The PDK used here is ASAP7 with modified .lib files: the timing, capacitance and power values were changed, while the .lef, .gds and wire RC files are unchanged. All results below are for the modified .lib, and differ from what the original PDK gives.

<file path="src/rtl/multiplier_pkg.sv">
// Shared types and constants for the shift-add multiplier controller.
// Optional feature macro: MULTIPLIER_SINGLE_CYCLE_STEP_EN (selects the merged STEP state).
package multiplier_pkg;

  localparam int MULTIPLIER_DEFAULT_WIDTH = 4;

  // STEP is only reachable when MULTIPLIER_SINGLE_CYCLE_STEP_EN is defined.
  typedef enum logic [2:0] {
    IDLE  = 3'd0,
    LOAD  = 3'd1,
    ADD   = 3'd2,
    SHIFT = 3'd3,
    DONE  = 3'd4,
    STEP  = 3'd5
  } multiplier_state_t;

endpackage

</file>
<file path="src/rtl/multiplier_controller.sv">
// Sequencing FSM for the shift-add multiplier: handshakes, datapath strobes, completion.
// Define MULTIPLIER_SINGLE_CYCLE_STEP_EN to merge ADD and SHIFT into one STEP state.
module multiplier_controller
  import multiplier_pkg::*;
#(
  parameter int N = MULTIPLIER_DEFAULT_WIDTH
) (
  input  logic clock,
  input  logic n_reset,
  input  logic start_valid,
  output logic start_ready,
  input  logic abort,
  input  logic multiplier_lsb,
  input  logic is_zero,
  output logic do_load,
  output logic do_preset,
  output logic do_add,
  output logic do_shift,
  output logic do_decrement,
  output logic busy,
  output logic result_valid,
  input  logic result_ready
);

  // The iteration count lives in the external counter; N only bounds legal widths here.
  generate
    if (N < 32'sd2) begin : g_width_check
      $error("multiplier_controller: N must be at least 2");
    end
  endgenerate

  multiplier_state_t state_r;
  multiplier_state_t next_state_s;

  // State register with synchronous active-low reset.
  always_ff @(posedge clock) begin
    if (!n_reset) begin
      state_r <= IDLE;
    end else begin
      state_r <= next_state_s;
    end
  end

  // Next-state and strobe decode; abort outside IDLE forces IDLE with all strobes low.
  always_comb begin
    next_state_s = state_r;
    do_load      = 1'b0;
    do_preset    = 1'b0;
    do_add       = 1'b0;
    do_shift     = 1'b0;
    do_decrement = 1'b0;
    if (state_r == IDLE) begin
      if (start_valid) begin
        next_state_s = LOAD;
      end else begin
        next_state_s = IDLE;
      end
    end else if (abort) begin
      next_state_s = IDLE;
    end else begin
      case (state_r)
        LOAD: begin
          do_load   = 1'b1;
          do_preset = 1'b1;
`ifdef MULTIPLIER_SINGLE_CYCLE_STEP_EN
          next_state_s = STEP;
`else
          next_state_s = ADD;
`endif
        end
`ifdef MULTIPLIER_SINGLE_CYCLE_STEP_EN
        STEP: begin
          do_add       = multiplier_lsb;
          do_shift     = 1'b1;
          do_decrement = ~is_zero;
          if (is_zero) begin
            next_state_s = DONE;
          end else begin
            next_state_s = STEP;
          end
        end
`else
        ADD: begin
          do_add       = multiplier_lsb;
          next_state_s = SHIFT;
        end
        SHIFT: begin
          do_shift = 1'b1;
          // The last shift happens with the counter already at zero, giving N iterations.
          if (is_zero) begin
            next_state_s = DONE;
          end else begin
            do_decrement = 1'b1;
            next_state_s = ADD;
          end
        end
`endif
        DONE: begin
          if (result_ready) begin
            next_state_s = IDLE;
          end else begin
            next_state_s = DONE;
          end
        end
        default: begin
          next_state_s = IDLE;
        end
      endcase
    end
  end

  // Handshake and status flags decode from state alone.
  always_comb begin
    start_ready  = 1'b0;
    busy         = 1'b0;
    result_valid = 1'b0;
    case (state_r)
      IDLE: begin
        start_ready = 1'b1;
      end
      LOAD, ADD, SHIFT, STEP: begin
        busy = 1'b1;
      end
      DONE: begin
        busy         = 1'b1;
        result_valid = 1'b1;
      end
      default: begin
        busy = 1'b0;
      end
    endcase
  end

endmodule
</file>
<file path="config.mk">
export PLATFORM = asap7
export DESIGN_NAME = multiplier_controller
export DESIGN_NICKNAME = d
export VERILOG_FILES = /design/src/rtl/multiplier_pkg.sv /design/src/rtl/multiplier_controller.sv
export SDC_FILE = /design/constraint.sdc
export NUM_CORES = 1
export LEC_CHECK = 0
export BUFFER_PORTS_ARGS = -buffer_cell BUFx2_ASAP7_75t_R
export CORE_AREA = 1.5 1.5 5.6 5.8
export CORNER = TC
export DETAILED_ROUTE_END_ITERATION = 7
export DIE_AREA = 0 0 7.1 7.3
export PLACE_DENSITY = 0.46
export SKIP_CTS_REPAIR_TIMING = 1
export SLEW_MARGIN = 20
export SYNTH_ARGS = -nofsm -noshare
export SYNTH_HDL_FRONTEND = slang
export SYNTH_SLANG_ARGS = --single-unit
export TC_NLDM_LIB_FILES = /design/modified/asap7sc7p5t_AO_RVT_TT_nldm_211120.lib /design/modified/asap7sc7p5t_INVBUF_RVT_TT_nldm_220122.lib /design/modified/asap7sc7p5t_OA_RVT_TT_nldm_211120.lib /design/modified/asap7sc7p5t_SIMPLE_RVT_TT_nldm_211120.lib /design/modified/asap7sc7p5t_SEQ_RVT_TT_nldm_220123.lib
</file>
<file path="constraint.sdc">
# times in ps, capacitances in fF
create_clock -name clock -period 500 [get_ports clock]
set_input_delay 75 -clock clock [delete_from_list [all_inputs] [get_ports clock]]
set_output_delay 75 -clock clock [all_outputs]
set_load 1 [all_outputs]
</file>
<file path="asap7_excerpts/config.mk">
# From asap7/config.mk (excerpt)
# A value set with ?= is a default, which the design's own settings replace.
export DONT_USE_CELLS          = *x1p*_ASAP7* *xp*_ASAP7*
export DONT_USE_CELLS          += SDF* ICG*
export MIN_ROUTING_LAYER       ?= M2
export MIN_CLK_ROUTING_LAYER   ?= M4
export MAX_ROUTING_LAYER       ?= M7
</file>
<file path="asap7_excerpts/tech.lef">
# From asap7/lef/asap7_tech_1x_201209.lef (excerpt)
LAYER M2
  TYPE ROUTING ;
  DIRECTION HORIZONTAL ;
  WIDTH 0.018 ;
  PITCH 0.045 0.036 ;
END M2
LAYER M3
  TYPE ROUTING ;
  DIRECTION VERTICAL ;
  PITCH 0.036 ;
  WIDTH 0.018 ;
END M3
LAYER M4
  TYPE ROUTING ;
  DIRECTION HORIZONTAL ;
  PITCH 0.048 ;
  WIDTH 0.024 ;
END M4
LAYER M5
  TYPE ROUTING ;
  DIRECTION VERTICAL ;
  PITCH 0.048 ;
  WIDTH 0.024 ;
END M5
LAYER M6
  TYPE ROUTING ;
  DIRECTION HORIZONTAL ;
  PITCH 0.064 ;
  WIDTH 0.032 ;
END M6
LAYER M7
  TYPE ROUTING ;
  DIRECTION VERTICAL ;
  PITCH 0.064 ;
  WIDTH 0.032 ;
  TYPE ROUTING ;
  DIRECTION VERTICAL ;
END M7
# From asap7/lef/asap7sc7p5t_28_R_1x_220121a.lef (excerpt)
SITE asap7sc7p5t
  CLASS CORE ;
  SIZE 0.054 BY 0.270 ;
END asap7sc7p5t
</file>
<file path="asap7_excerpts/setRC.tcl">
# From asap7/setRC.tcl (excerpt)
# Resistance in kohm and capacitance in fF, per um of wire. Final timing uses extracted values instead.
set_layer_rc -layer M2 -resistance 4.62311E-02 -capacitance 1.84542E-01
set_layer_rc -layer M3 -resistance 3.63251E-02 -capacitance 1.53955E-01
set_layer_rc -layer M4 -resistance 2.03083E-02 -capacitance 1.89434E-01
set_layer_rc -layer M5 -resistance 1.93005E-02 -capacitance 1.71593E-01
set_layer_rc -layer M6 -resistance 1.18619E-02 -capacitance 1.76146E-01
set_layer_rc -layer M7 -resistance 1.25311E-02 -capacitance 1.47030E-01
set_wire_rc -signal -resistance 3.23151E-02 -capacitance 1.73323E-01
set_wire_rc -clock -resistance 5.13971E-02 -capacitance 1.44549E-01
</file>
<file path="asap7_excerpts/modified/cells.lib">
/* modified .lib (not the original values) */
/* An excerpt, not the whole library; the values are the modified ones that the flow read. Cells:
   for some kinds of gate, the type with the most instances after synthesis of the first run. It
   also covers part of the worst setup path after synthesis of the first run. Some of that path's
   arcs have their delay table, with only the index points near the path's slews and loads. Further
   tables are examples, with their first few index points only. Units and nominal conditions, the
   same in each file, are given once. Everything else is left out. */
/* /design/modified/asap7sc7p5t_AO_RVT_TT_nldm_211120.lib (modified) */
library (asap7sc7p5t_AO_RVT_TT_nldm_211120) {
  delay_model : table_lookup;
  capacitive_load_unit (1,ff);
  leakage_power_unit : "1pW";
  time_unit : "1ps";
  voltage_unit : "1V";
  nom_voltage : 0.7;
  lu_table_template (delay_template_7x7_x1) {
    variable_1 : input_net_transition;
    variable_2 : total_output_net_capacitance;
  }
  cell (AOI21x1_ASAP7_75t_R) {
    area : 0.11664;
    leakage_power () {
      value : 83.7929;
    }
    pin (Y) {
      direction : output;
      function : "(!A1 * !B) + (!A2 * !B)";
      timing () {
        related_pin : "A1";
        timing_sense : negative_unate;
        timing_type : combinational;
        cell_rise (delay_template_7x7_x1) {
          index_1 ("5, 10, 20");
          index_2 ("0.36, 0.72");
          values ( \
            "8.14175, 9.66436", \
            "9.38451, 10.8927", \
            "11.2388, 13.0543" \
          );
        }
      }
    }
    pin (A1) {
      direction : input;
      capacitance : 1.53528;
    }
    pin (A2) {
      direction : input;
      capacitance : 1.32934;
    }
    pin (B) {
      direction : input;
      capacitance : 1.56543;
    }
  }
}
/* /design/modified/asap7sc7p5t_INVBUF_RVT_TT_nldm_220122.lib (modified) */
library (asap7sc7p5t_INVBUF_RVT_TT_nldm_211120) {
  lu_table_template (delay_template_7x7_x1) {
    variable_1 : input_net_transition;
    variable_2 : total_output_net_capacitance;
  }
  power_lut_template (power_template_7x7_x1) {
    variable_1 : input_transition_time;
    variable_2 : total_output_net_capacitance;
  }
  cell (BUFx2_ASAP7_75t_R) {
    area : 0.0729;
    pin (Y) {
      direction : output;
      function : "A";
      timing () {
        related_pin : "A";
        timing_sense : positive_unate;
        timing_type : combinational;
        cell_rise (delay_template_7x7_x1) {
          index_1 ("10, 20, 40");
          index_2 ("1.44, 2.88");
          values ( \
            "19.6957, 23.1122", \
            "23.096, 26.5356", \
            "28.7343, 32.2816" \
          );
        }
      }
    }
    pin (A) {
      direction : input;
      capacitance : 0.512908;
    }
  }
  cell (BUFx6f_ASAP7_75t_R) {
    area : 0.1458;
    leakage_power () {
      value : 380.623;
    }
    pin (Y) {
      direction : output;
      function : "A";
      timing () {
        related_pin : "A";
        timing_sense : positive_unate;
        timing_type : combinational;
        cell_fall (delay_template_7x7_x1) {
          index_1 ("20, 40");
          index_2 ("5.76, 11.52");
          values ( \
            "24.4181, 28.3366", \
            "30.7864, 34.841" \
          );
        }
      }
      internal_power () {
        related_pin : "A";
        rise_power (power_template_7x7_x1) {
          index_1 ("5, 10, 20");
          index_2 ("2.88, 5.76");
          values ( \
            "0.675971, 0.706591", \
            "0.662055, 0.690476", \
            "0.642562, 0.666251" \
          );
        }
      }
    }
    pin (A) {
      direction : input;
      capacitance : 1.15476;
    }
  }
  cell (INVx1_ASAP7_75t_R) {
    area : 0.04374;
    leakage_power () {
      value : 36.3227;
    }
    pin (Y) {
      direction : output;
      function : "!A";
      timing () {
        related_pin : "A";
        timing_sense : negative_unate;
        timing_type : combinational;
        cell_rise (delay_template_7x7_x1) {
          index_1 ("5, 10, 20");
          index_2 ("0.72, 1.44");
          values ( \
            "7.80508, 11.1206", \
            "9.83028, 13.126", \
            "13.1003, 17.2535" \
          );
        }
      }
    }
    pin (A) {
      direction : input;
      capacitance : 0.787309;
    }
  }
}
/* /design/modified/asap7sc7p5t_OA_RVT_TT_nldm_211120.lib (modified) */
library (asap7sc7p5t_OA_RVT_TT_nldm_211120) {
  lu_table_template (delay_template_7x7_x1) {
    variable_1 : input_net_transition;
    variable_2 : total_output_net_capacitance;
  }
  cell (OA211x2_ASAP7_75t_R) {
    area : 0.11664;
    leakage_power () {
      value : 133.095;
    }
    pin (Y) {
      direction : output;
      function : "(A1 * B * C) + (A2 * B * C)";
      timing () {
        related_pin : "A1";
        timing_sense : positive_unate;
        timing_type : combinational;
        cell_rise (delay_template_7x7_x1) {
          index_1 ("5, 10, 20");
          index_2 ("1.44, 2.88");
          values ( \
            "33.6035, 38.9513", \
            "35.4033, 40.7578", \
            "39.3567, 44.6919" \
          );
        }
      }
    }
    pin (A1) {
      direction : input;
      capacitance : 0.693091;
    }
    pin (A2) {
      direction : input;
      capacitance : 0.734009;
    }
    pin (B) {
      direction : input;
      capacitance : 0.559213;
    }
    pin (C) {
      direction : input;
      capacitance : 0.574325;
    }
  }
}
/* /design/modified/asap7sc7p5t_SIMPLE_RVT_TT_nldm_211120.lib (modified) */
library (asap7sc7p5t_SIMPLE_RVT_TT_nldm_211120) {
  lu_table_template (delay_template_7x7_x1) {
    variable_1 : input_net_transition;
    variable_2 : total_output_net_capacitance;
  }
  power_lut_template (power_template_7x7_x1) {
    variable_1 : input_transition_time;
    variable_2 : total_output_net_capacitance;
  }
  cell (AND3x1_ASAP7_75t_R) {
    area : 0.08748;
    leakage_power () {
      value : 77.5852;
    }
    pin (Y) {
      direction : output;
      function : "(A * B * C)";
      timing () {
        related_pin : "C";
        timing_sense : positive_unate;
        timing_type : combinational;
        cell_rise (delay_template_7x7_x1) {
          index_1 ("10, 20");
          index_2 ("0.72, 1.44, 2.88");
          values ( \
            "25.2558, 29.1478, 35.8673", \
            "27.0772, 30.959, 37.6624" \
          );
        }
      }
      internal_power () {
        related_pin : "C";
        rise_power (power_template_7x7_x1) {
          index_1 ("5, 10, 20");
          index_2 ("0.72, 1.44");
          values ( \
            "0.103842, 0.108372", \
            "0.100427, 0.104749", \
            "0.0953928, 0.0993143" \
          );
        }
      }
    }
    pin (A) {
      direction : input;
      capacitance : 0.631038;
    }
    pin (B) {
      direction : input;
      capacitance : 0.591726;
    }
    pin (C) {
      direction : input;
      capacitance : 0.59095;
    }
  }
  cell (NOR2x1_ASAP7_75t_R) {
    area : 0.08748;
    leakage_power () {
      value : 47.5964;
    }
    pin (Y) {
      direction : output;
      function : "(!A * !B)";
      timing () {
        related_pin : "A";
        timing_sense : negative_unate;
        timing_type : combinational;
        cell_rise (delay_template_7x7_x1) {
          index_1 ("10, 20, 40");
          index_2 ("0.72, 1.44");
          values ( \
            "13.9035, 17.549", \
            "16.9811, 21.0377", \
            "21.0851, 25.9716" \
          );
        }
      }
    }
    pin (A) {
      direction : input;
      capacitance : 1.1816;
    }
    pin (B) {
      direction : input;
      capacitance : 1.20027;
    }
  }
  cell (OR5x2_ASAP7_75t_R) {
    area : 0.13122;
    leakage_power () {
      value : 72.8067;
    }
    pin (Y) {
      direction : output;
      function : "(A) + (B) + (C) + (D) + (E)";
      timing () {
        related_pin : "A";
        timing_sense : positive_unate;
        timing_type : combinational;
        cell_rise (delay_template_7x7_x1) {
          index_1 ("5, 10, 20");
          index_2 ("1.44, 2.88, 5.76");
          values ( \
            "15.5451, 18.3288, 23.2481", \
            "16.8975, 19.621, 24.5464", \
            "19.6836, 22.4496, 27.355" \
          );
        }
      }
    }
    pin (A) {
      direction : input;
      capacitance : 0.522276;
    }
    pin (B) {
      direction : input;
      capacitance : 0.474173;
    }
    pin (C) {
      direction : input;
      capacitance : 0.47231;
    }
    pin (D) {
      direction : input;
      capacitance : 0.473844;
    }
    pin (E) {
      direction : input;
      capacitance : 0.511255;
    }
  }
}
/* /design/modified/asap7sc7p5t_SEQ_RVT_TT_nldm_220123.lib (modified) */
library (asap7sc7p5t_SEQ_RVT_TT_nldm_220123) {
  lu_table_template (delay_template_7x7) {
    variable_1 : input_net_transition;
    variable_2 : total_output_net_capacitance;
  }
  power_lut_template (passive_power_template_7x1) {
    variable_1 : input_transition_time;
  }
  cell (DFFHQNx1_ASAP7_75t_R) {
    area : 0.2916;
    leakage_power () {
      value : 234.332;
    }
    pin (QN) {
      direction : output;
      function : "IQN";
      timing () {
        related_pin : "CLK";
        timing_sense : non_unate;
        timing_type : rising_edge;
        cell_fall (delay_template_7x7) {
          index_1 ("5, 10, 20");
          index_2 ("0.72, 1.44");
          values ( \
            "42.6727, 47.5914", \
            "44.3072, 49.2245", \
            "47.3823, 52.301" \
          );
        }
      }
    }
    pin (CLK) {
      direction : input;
      capacitance : 0.446252;
      internal_power () {
        when : "(!D * !QN)";
        fall_power (passive_power_template_7x1) {
          index_1 ("5, 10, 20");
          values ( \
            "0.803372, 0.798567, 0.790308" \
          );
        }
      }
    }
    pin (D) {
      direction : input;
      capacitance : 0.525293;
    }
    ff (IQN,IQNN) {
      clocked_on : "CLK";
      next_state : "!D";
    }
  }
}
</file>
The following results are with the modified .lib, not the original.
# --- Yosys cells after proc, flatten, opt, wreduce, memory -nomap -nowiden ---
# Cells that the tools add are included.
classes:
  n_eq_ne: 5
  muxes: 22
  reduce_logical: 2
ops:
  columns: ["cell", "count"]
  rows:
  - ["$mux W1", 17]
  - ["$mux W3", 4]
  - ["$pmux W3 S4", 1]
  - ["$eq A3 B2 Y1 const B", 2]
  - ["$eq A3 B3 Y1 const B", 2]
  - ["$reduce_or A5 Y1", 1]
  - ["$eq A3 B1 Y1 const B", 1]
  - ["$logic_not A3 Y1", 1]
totals:
  register_bits: 3
  inputBits: 7
  output_inout_bits: 8
  word_cells: 30

# --- Logic depth before layout (Yosys ltp) ---
# Gate-level depths: netlist of the first run.
logic_depth:
  ltp_word: 4
  depth_mapped: 4
  ltp_nobuf: 3

# --- Least setup slack after synthesis of the first run ---
# No wires, ideal clock.
synth_path:
  kind: "register to output"
  startpoint: "register state_r[0]"
  endpoint: "output do_preset"
  arrival_ps: 139.8
  t_required_ps: 425.0
  slack_ps: 285.2
  stages_incl_launch_ff: 5
  n_path_buf: 2
  cell_sequence: "DFFHQNx1 -> BUFx6f -> NOR2x1 -> AND3x1 -> BUFx2"
synth_via:
  elab_chain_len: 4
  word_cells_on_any_way: 5
  cone_classes: "eq/ne (1); mux (3); reduce/logical (1)"
synth_lines:
  columns: ["item", "line", "text"]
  rows:
  - ["from (decl)", "multiplier_controller.sv:32", "multiplier_state_t state_r;"]
  - ["from (signal assigned)", "multiplier_controller.sv:40", "state_r <= next_state_s;"]
  - ["$eq A3 B1 Y1", null, null]
  - ["$mux W1 (2 in a row)", null, null]
  - ["$mux W1 *", null, null]
  - ["to (decl)", "multiplier_controller.sv:16", "output logic do_preset,"]
# Every way passes the cells marked *; elsewhere a longest branch is shown, timed or not.

# --- Final worst setup path of the first run ---
layout_path:
  startpoint: "register state_r[1]"
  endpoint: "output do_add"
layout_via:
  elab_chain_len: 4
  word_cells_on_any_way: 5
  cone_classes: "eq/ne (1); mux (3); reduce/logical (1)"
layout_lines:
  columns: ["item", "line", "text"]
  rows:
  - ["$eq A3 B2 Y1", "multiplier_controller.sv:61", "case (state_r)"]
  - ["$mux W1", "multiplier_controller.sv:61", null]
  - ["$mux W1", "multiplier_controller.sv:58", "end else if (abort) begin"]
  - ["$mux W1 *", "multiplier_controller.sv:52", "if (state_r == IDLE) begin"]
  - ["to (decl)", "multiplier_controller.sv:17", "output logic do_add,"]
# Marked as above.

# --- Cells and area after synthesis of the first run, for the excerpt's cell types ---
synth_cell_usage:
  columns: ["lib_cell", "count", "total_area_um2"]
  rows:
  - ["AND3x1", 4, 0.350]
  - ["INVx1", 4, 0.175]
  - ["DFFHQNx1", 3, 0.875]
  - ["BUFx6f", 2, 0.292]
  - ["OA211x2", 2, 0.233]
  - ["OR5x2", 1, 0.131]
  - ["AOI21x1", 1, 0.117]
  - ["NOR2x1", 1, 0.087]
  - ["BUFx2", 1, 0.073]
  - ["other types (11)", 12, 1.312]
  - ["all cells", 31, 3.645]

# --- Cell delays on the worst setup path before layout of the first run ---
# No wires, ideal clock.
synth_path_start:
  kind: "register to output"
  launch_clock_arrival_ps: 0.0
synth_arcs:
  columns: ["lib_cell", "arc", "edge_in_out", "input_transition_ps", "load_fF", "arc_delay_ps"]
  rows:
  - ["DFFHQNx1", "CLK to QN", "rise to fall", 0.0, 1.15, 44.0]
  - ["BUFx6f", "A to Y", "fall to fall", 21.1, 6.55, 25.3]
  - ["NOR2x1", "A to Y", "fall to rise", 12.8, 1.18, 17.2]
  - ["AND3x1", "C to Y", "rise to rise", 19.2, 1.51, 31.2]
  - ["BUFx2", "A to Y", "rise to rise", 20.3, 1.00, 22.1]
synth_capture:
  arrival_ps: 139.8
  t_required_ps: 425.0
  slack_ps: 285.2

The following results are with the modified .lib, not the original.
==> results of run 1 <==
## power groups by stage
stage,registers [µW],logic (µW),clock network (µW)
6_report,11.3,4.82,14.2
5_1_grt,11.4,5.05,14.7
4_1_cts,11.3,4.83,14.2
3_5_place_dp,11.5,4.83,0
3_3_place_gp,11.6,4.84,0
2_1_floorplan,10.9,4.25,0
## cells in the final DEF (no fill, tap or decap), types with 2 or more instances in the layout
cell,n
AND4x1,2
AND3x1,4
OA211x2,2
BUFx2,18
DFFHQNx1,3
INVx1,4
## worst paths after layout
check / cells past startpoint / slack (ps) / end
min reg2reg: 1 / 85 / state_r[0]
max reg2reg: 3 / 310 / state_r[2]
min: 2 / 66 / state_r[0]
max: 3 / 218 / do_add
## routing by layer
metal | wire length [µm] | global-route usage
M7 | 0 | 0
M6 | 0 | 0
M5 | 12 | 0.02375
M4 | 6 | 0.01054
M3 | 40 | 0.03783
M2 | 26 | 0.03422
## metrics by stage
step           total power (µW)  setup WS [ps]  instance area, µm²
2_1_floorplan             15.13          285.2               3.645
3_3_place_gp              16.40          239.9               4.913
3_5_place_dp              16.36          240.2               4.913
4_1_cts                   30.41          218.1               5.205
5_1_grt                   31.07          212.8               5.205
6_report                  30.30          218.4               5.205
## cells by family after synthesis
group	count (synthesis)
AND/OR/NAND/NOR	13
AO/OA/AOI/OAI	4
flip-flops	3
buffers and inverters	11
## worst max-delay path, cell delays in order, from the launching register on
cell and delay (ps):
DFFHQNx1 81, INVx6 25, AND5x1 42, BUFx2 22
## cell type report
| cell class | count | area [µm²] |
|---|---|---|
| clock buffer | 4 | 0.2916 |
| inverter | 7 | 0.4228 |
| multi-input combinational | 17 | 1.720 |
| sequential | 3 | 0.8748 |
| timing repair buffer | 14 | 1.021 |
| fill | 85 | 11.20 |
| tap | 30 | 0.8748 |
==> flow_metrics.tcl, run 1 <==
set metrics [dict create \
    dp_cells 71 \
    vias_per_cell 4.307 \
    yosysWarnings 1 \
    drive_above_1_share 0.6000 \
    stdcell_count 75 \
    tightest_slew_ps 92.02 \
    cts_buffer_depth 2 \
    grt_max_degree 10 \
    synthToLayoutAreaGrowth_pct 42.80 \
    crit_required_ps 425 \
    largest_reg_flops 3 \
    leakage_uw 0.003762 \
    layout.nets 53 \
    fmax_ghz 3.551 \
    min-delay-start "n_reset" \
    swShare 0.2013 \
    totalWireLength_um 86 \
    p_comb_frac 0.159 \
    crit_start "state_r[1]" \
    synth_common_cells "AND3x1 (4), INVx1 (4), DFFHQNx1 (3)" \
    ant_nets 0 \
    ir_worst_vdd_v 0.001475 \
    ys_seq_elements 3 \
    path_class "register to primary output" \
    timing.setup.tns_ps 0 \
    synth_fp_nets 38 \
    grt_overflow 0 \
    yosys.area_share.simple 0.3520 \
    power.density_mw_per_mm2 5822 \
    rsz0062_at_grt "no" \
    status "finished clean" \
    num_io_pins 15 \
    clk_pin_slew_ps 10 \
    critical_path.max_fanout 8 \
    synth_top_area_frac 0.2400 \
    die_h_um 7.300 \
    clock_sinks 3 \
    num_antenna_cells 0 \
    slew_headroom 0.7124 \
    regMostFlops "state_r" \
    core_um2 16.40 \
    die_x_um 7.100 \
    worstSetupStartpointType "register" \
    final_hold_viol_count 0 \
    die-area_um2 51.83 \
    ys_types 20 \
    synthTopCellsByArea "DFFHQNx1 (24%), AND3x1 (9.6%), BUFx6f (8.0%), BUFx12f (7.2%), OA211x2 (6.4%)" \
    track_usage 0.02121 \
    grt_pass1_vias 320 \
    first_pass_iters 2 \
    gp_congestion 0.4575 \
    wl_per_cell_um 1.147 \
    dr.first_iter.drc_count 2 \
    clock_latency_ps 35 \
    clockPowerShare 0.467 \
    fin_util 0.3173 \
    intPower_uw 24.20 \
    clock_skew_ps 1.025 \
    num_vias 323 \
    synth_xor_area_frac 0 \
    dp_hpwl_um 71.20 \
    synthArstFlopShare 0 \
    power_frac_seq 0.374 \
    grt_pass1_wl_um 133 \
    synth-compound-area-share 0.1200 \
    cts_tree "done" \
    synth.largest_area_cell "DFFHQNx1" \
    rr_startpoint "state_r[1]" \
    worstPathArrival_ps 207 \
    switching_power_uw 6.101 \
    htreeDepth 1 \
    drv_slew 0 \
    avgSynthCellArea_um2 0.1176 \
    netlist_instances 31 \
    max_cap_violations 0 \
    top_regs "state_r: 3 flops" \
    numCtsBuffers 3 \
    synth_comb_area_leader "simple AND/OR/NAND/NOR gates" \
    synthAdderAreaFrac 0 \
    drcViolationCount 0 \
    yosysSeqAreaShare 0.2400 \
    initial_utilization 0.2222 \
    numPortBuffers 14 \
    hold_slack_ps 66.41 \
    synth_area_um2 3.645 \
    cts_root_buf "BUFx2" \
    end_kind "primary output" \
    ys.flop_type "DFFHQNx1" \
    finalCritPeriodShare 0.5632 \
    finalWorstPathRequiredPeriod_ps 281.6 \
    rows 15 \
    setup_viol 0 \
    min_path_type "primary input to register" \
]
Power figures use the tool's default switching activity.
==> run 2: changes to the inputs <==
--- a/config.mk
+++ b/config.mk
@@ -10,7 +10,7 @@
 export CORNER = TC
 export DETAILED_ROUTE_END_ITERATION = 7
 export DIE_AREA = 0 0 7.1 7.3
-export PLACE_DENSITY = 0.46
+export PLACE_DENSITY = 0.48
 export SKIP_CTS_REPAIR_TIMING = 1
 export SLEW_MARGIN = 20
 export SYNTH_ARGS = -nofsm -noshare
==> constraint.sdc (replaced) <==
# times in ps, capacitances in fF
create_clock -name clock -period 240 [get_ports clock]
set_input_delay 36 -clock clock [delete_from_list [all_inputs] [get_ports clock]]
set_output_delay 36 -clock clock [all_outputs]
set_load 1 [all_outputs]
The following results are with the modified .lib, not the original.
==> flow_metrics.tcl, run 2 (synthesis results as in run 1) <==
set metrics [dict create \
    end_kind "primary output" \
    setup_viol 0 \
    timing.setup.tns_ps 0 \
    numCtsBuffers 3 \
    numPortBuffers 14 \
    num_antenna_cells 0 \
    dp_hpwl_um 70.80 \
    first_pass_iters 2 \
    cts_tree "done" \
    clock_skew_ps 1.123 \
    dr_wl_m3_um 38 \
    critical_path.max_fanout 8 \
    cp_cell_sequence "INVx3 > OR5x2 > INVx1 > BUFx2" \
    dr_wl_m4_um 4 \
    worstPathArrival_ps 197 \
    fmax_ghz 4.301 \
    slowest_delay_ps 71 \
    track_usage 0.02207 \
    ant_nets 0 \
    max_cap_violations 0 \
    dr.first_iter.drc_count 5 \
    initial_utilization 0.2222 \
    crit_required_ps 204 \
    dp_cells 71 \
    gp_congestion 0.4573 \
    cts_root_buf "BUFx2" \
    layout.nets 53 \
    drv_slew 0 \
    vias_per_cell 4.427 \
    clk_pin_slew_ps 9 \
    die_h_um 7.300 \
    tightest_slew_ps 59.22 \
    wl_m2_um 27 \
    num_io_pins 15 \
    stdcell_count 75 \
    grt_max_degree 10 \
    grt_overflow 0 \
    grt_pass1_wl_um 139 \
    status "finished clean" \
    pre_cts_slack_ps 35.40 \
    cts_buffer_depth 2 \
    nFillCells 100 \
    clock_sinks 3 \
    grt_pass1_vias 324 \
    finalWorstPathRequiredPeriod_ps 232.5 \
    top_regs "state_r: 3 flops" \
    r2r_slack_ps 57 \
    final_cell_mix "BUFx2 (17), AND3x1 (4), INVx1 (4), DFFHQNx2 (3)" \
    largest_reg_flops 3 \
    totalWireLength_um 85 \
    die-area_um2 51.83 \
    slew_headroom 0.8149 \
    leakage_uw 0.004046 \
    power.density_mw_per_mm2 11670 \
    path_class "register to primary output" \
    core_um2 16.40 \
    drcViolationCount 0 \
    num_vias 332 \
    rows 15 \
    finalCritPeriodShare 0.9689 \
    die_x_um 7.100 \
    synthToLayoutAreaGrowth_pct 49.20 \
    drive_above_1_share 0.6889 \
    critPathSlowestCell "DFFHQNx2" \
    ir_worst_vdd_v 0.002931 \
    rsz0062_at_grt "no" \
    final_hold_viol_count 0 \
    clock_latency_ps 35 \
    layout.cells.most_common "BUFx2" \
    min_path_type "primary input to register" \
    hold_slack_ps 25.40 \
    worstSetupStartpointType "register" \
    htreeDepth 1 \
    regMostFlops "state_r" \
    wl_per_cell_um 1.133 \
    fin_ws_ps 7.472 \
]
[run 2: path summary, 6_finish.rpt]
| kind | startpoint | end | cells after the start |
|---|---|---|---|
| worst max-delay path | state_r[2] | do_decrement | 4 |
| worst max register to register | state_r[1] | state_r[2] | 3 |
| worst min register to register | state_r[2] | state_r[0] | 1 |
| worst min-delay path | n_reset | state_r[0] | 2 |
[run 2: metal layers]
metal / vias to the layer above / track usage / part of all wire
M7: - / 0 / 0
M6: 0 / 0 / 0
M5: 0 / 0.02799 / 0.16
M4: 14 / 0.009732 / 0.047
M3: 19 / 0.03594 / 0.45
M2: 166 / 0.03774 / 0.32
M1: 133 / - / -
[run 2: final cells by class]
class / instances / area (µm²) / share of cell area
clock buffer: 4 / 0.2916 / 0.05362
inverter: 7 / 0.4228 / 0.07775
multi-input combinational: 17 / 1.895 / 0.3485
sequential: 3 / 0.9185 / 0.1689
tap: 30 / 0.8748 / 0.1609
timing repair buffer: 14 / 1.035 / 0.1903
[run 2: worst max-delay path, delay by kind of cell (launching register included)]
kind                   cells  cell delay (ps)
DFF                        1               71
and+or+nand+nor            1               41
buffers and inverters      3               48
[run 2: report_power, final]
part	internal, µW	total (µW)	switching (µW)
registers	22.1	23.9	1.78
clock network	22.3	29.3	7.00
logic	6.17	10.2	4.03
[run 2: metrics by stage]
step                total power (µW)  instance area [µm²]  utilization
global route                   65.34                5.438       0.3316
detailed placement             34.14                4.913       0.2996
CTS                            63.33                5.205       0.3173
global placement               34.18                4.913       0.2996
floorplan                      31.51                3.645            -
finish                         63.47                5.438       0.3316
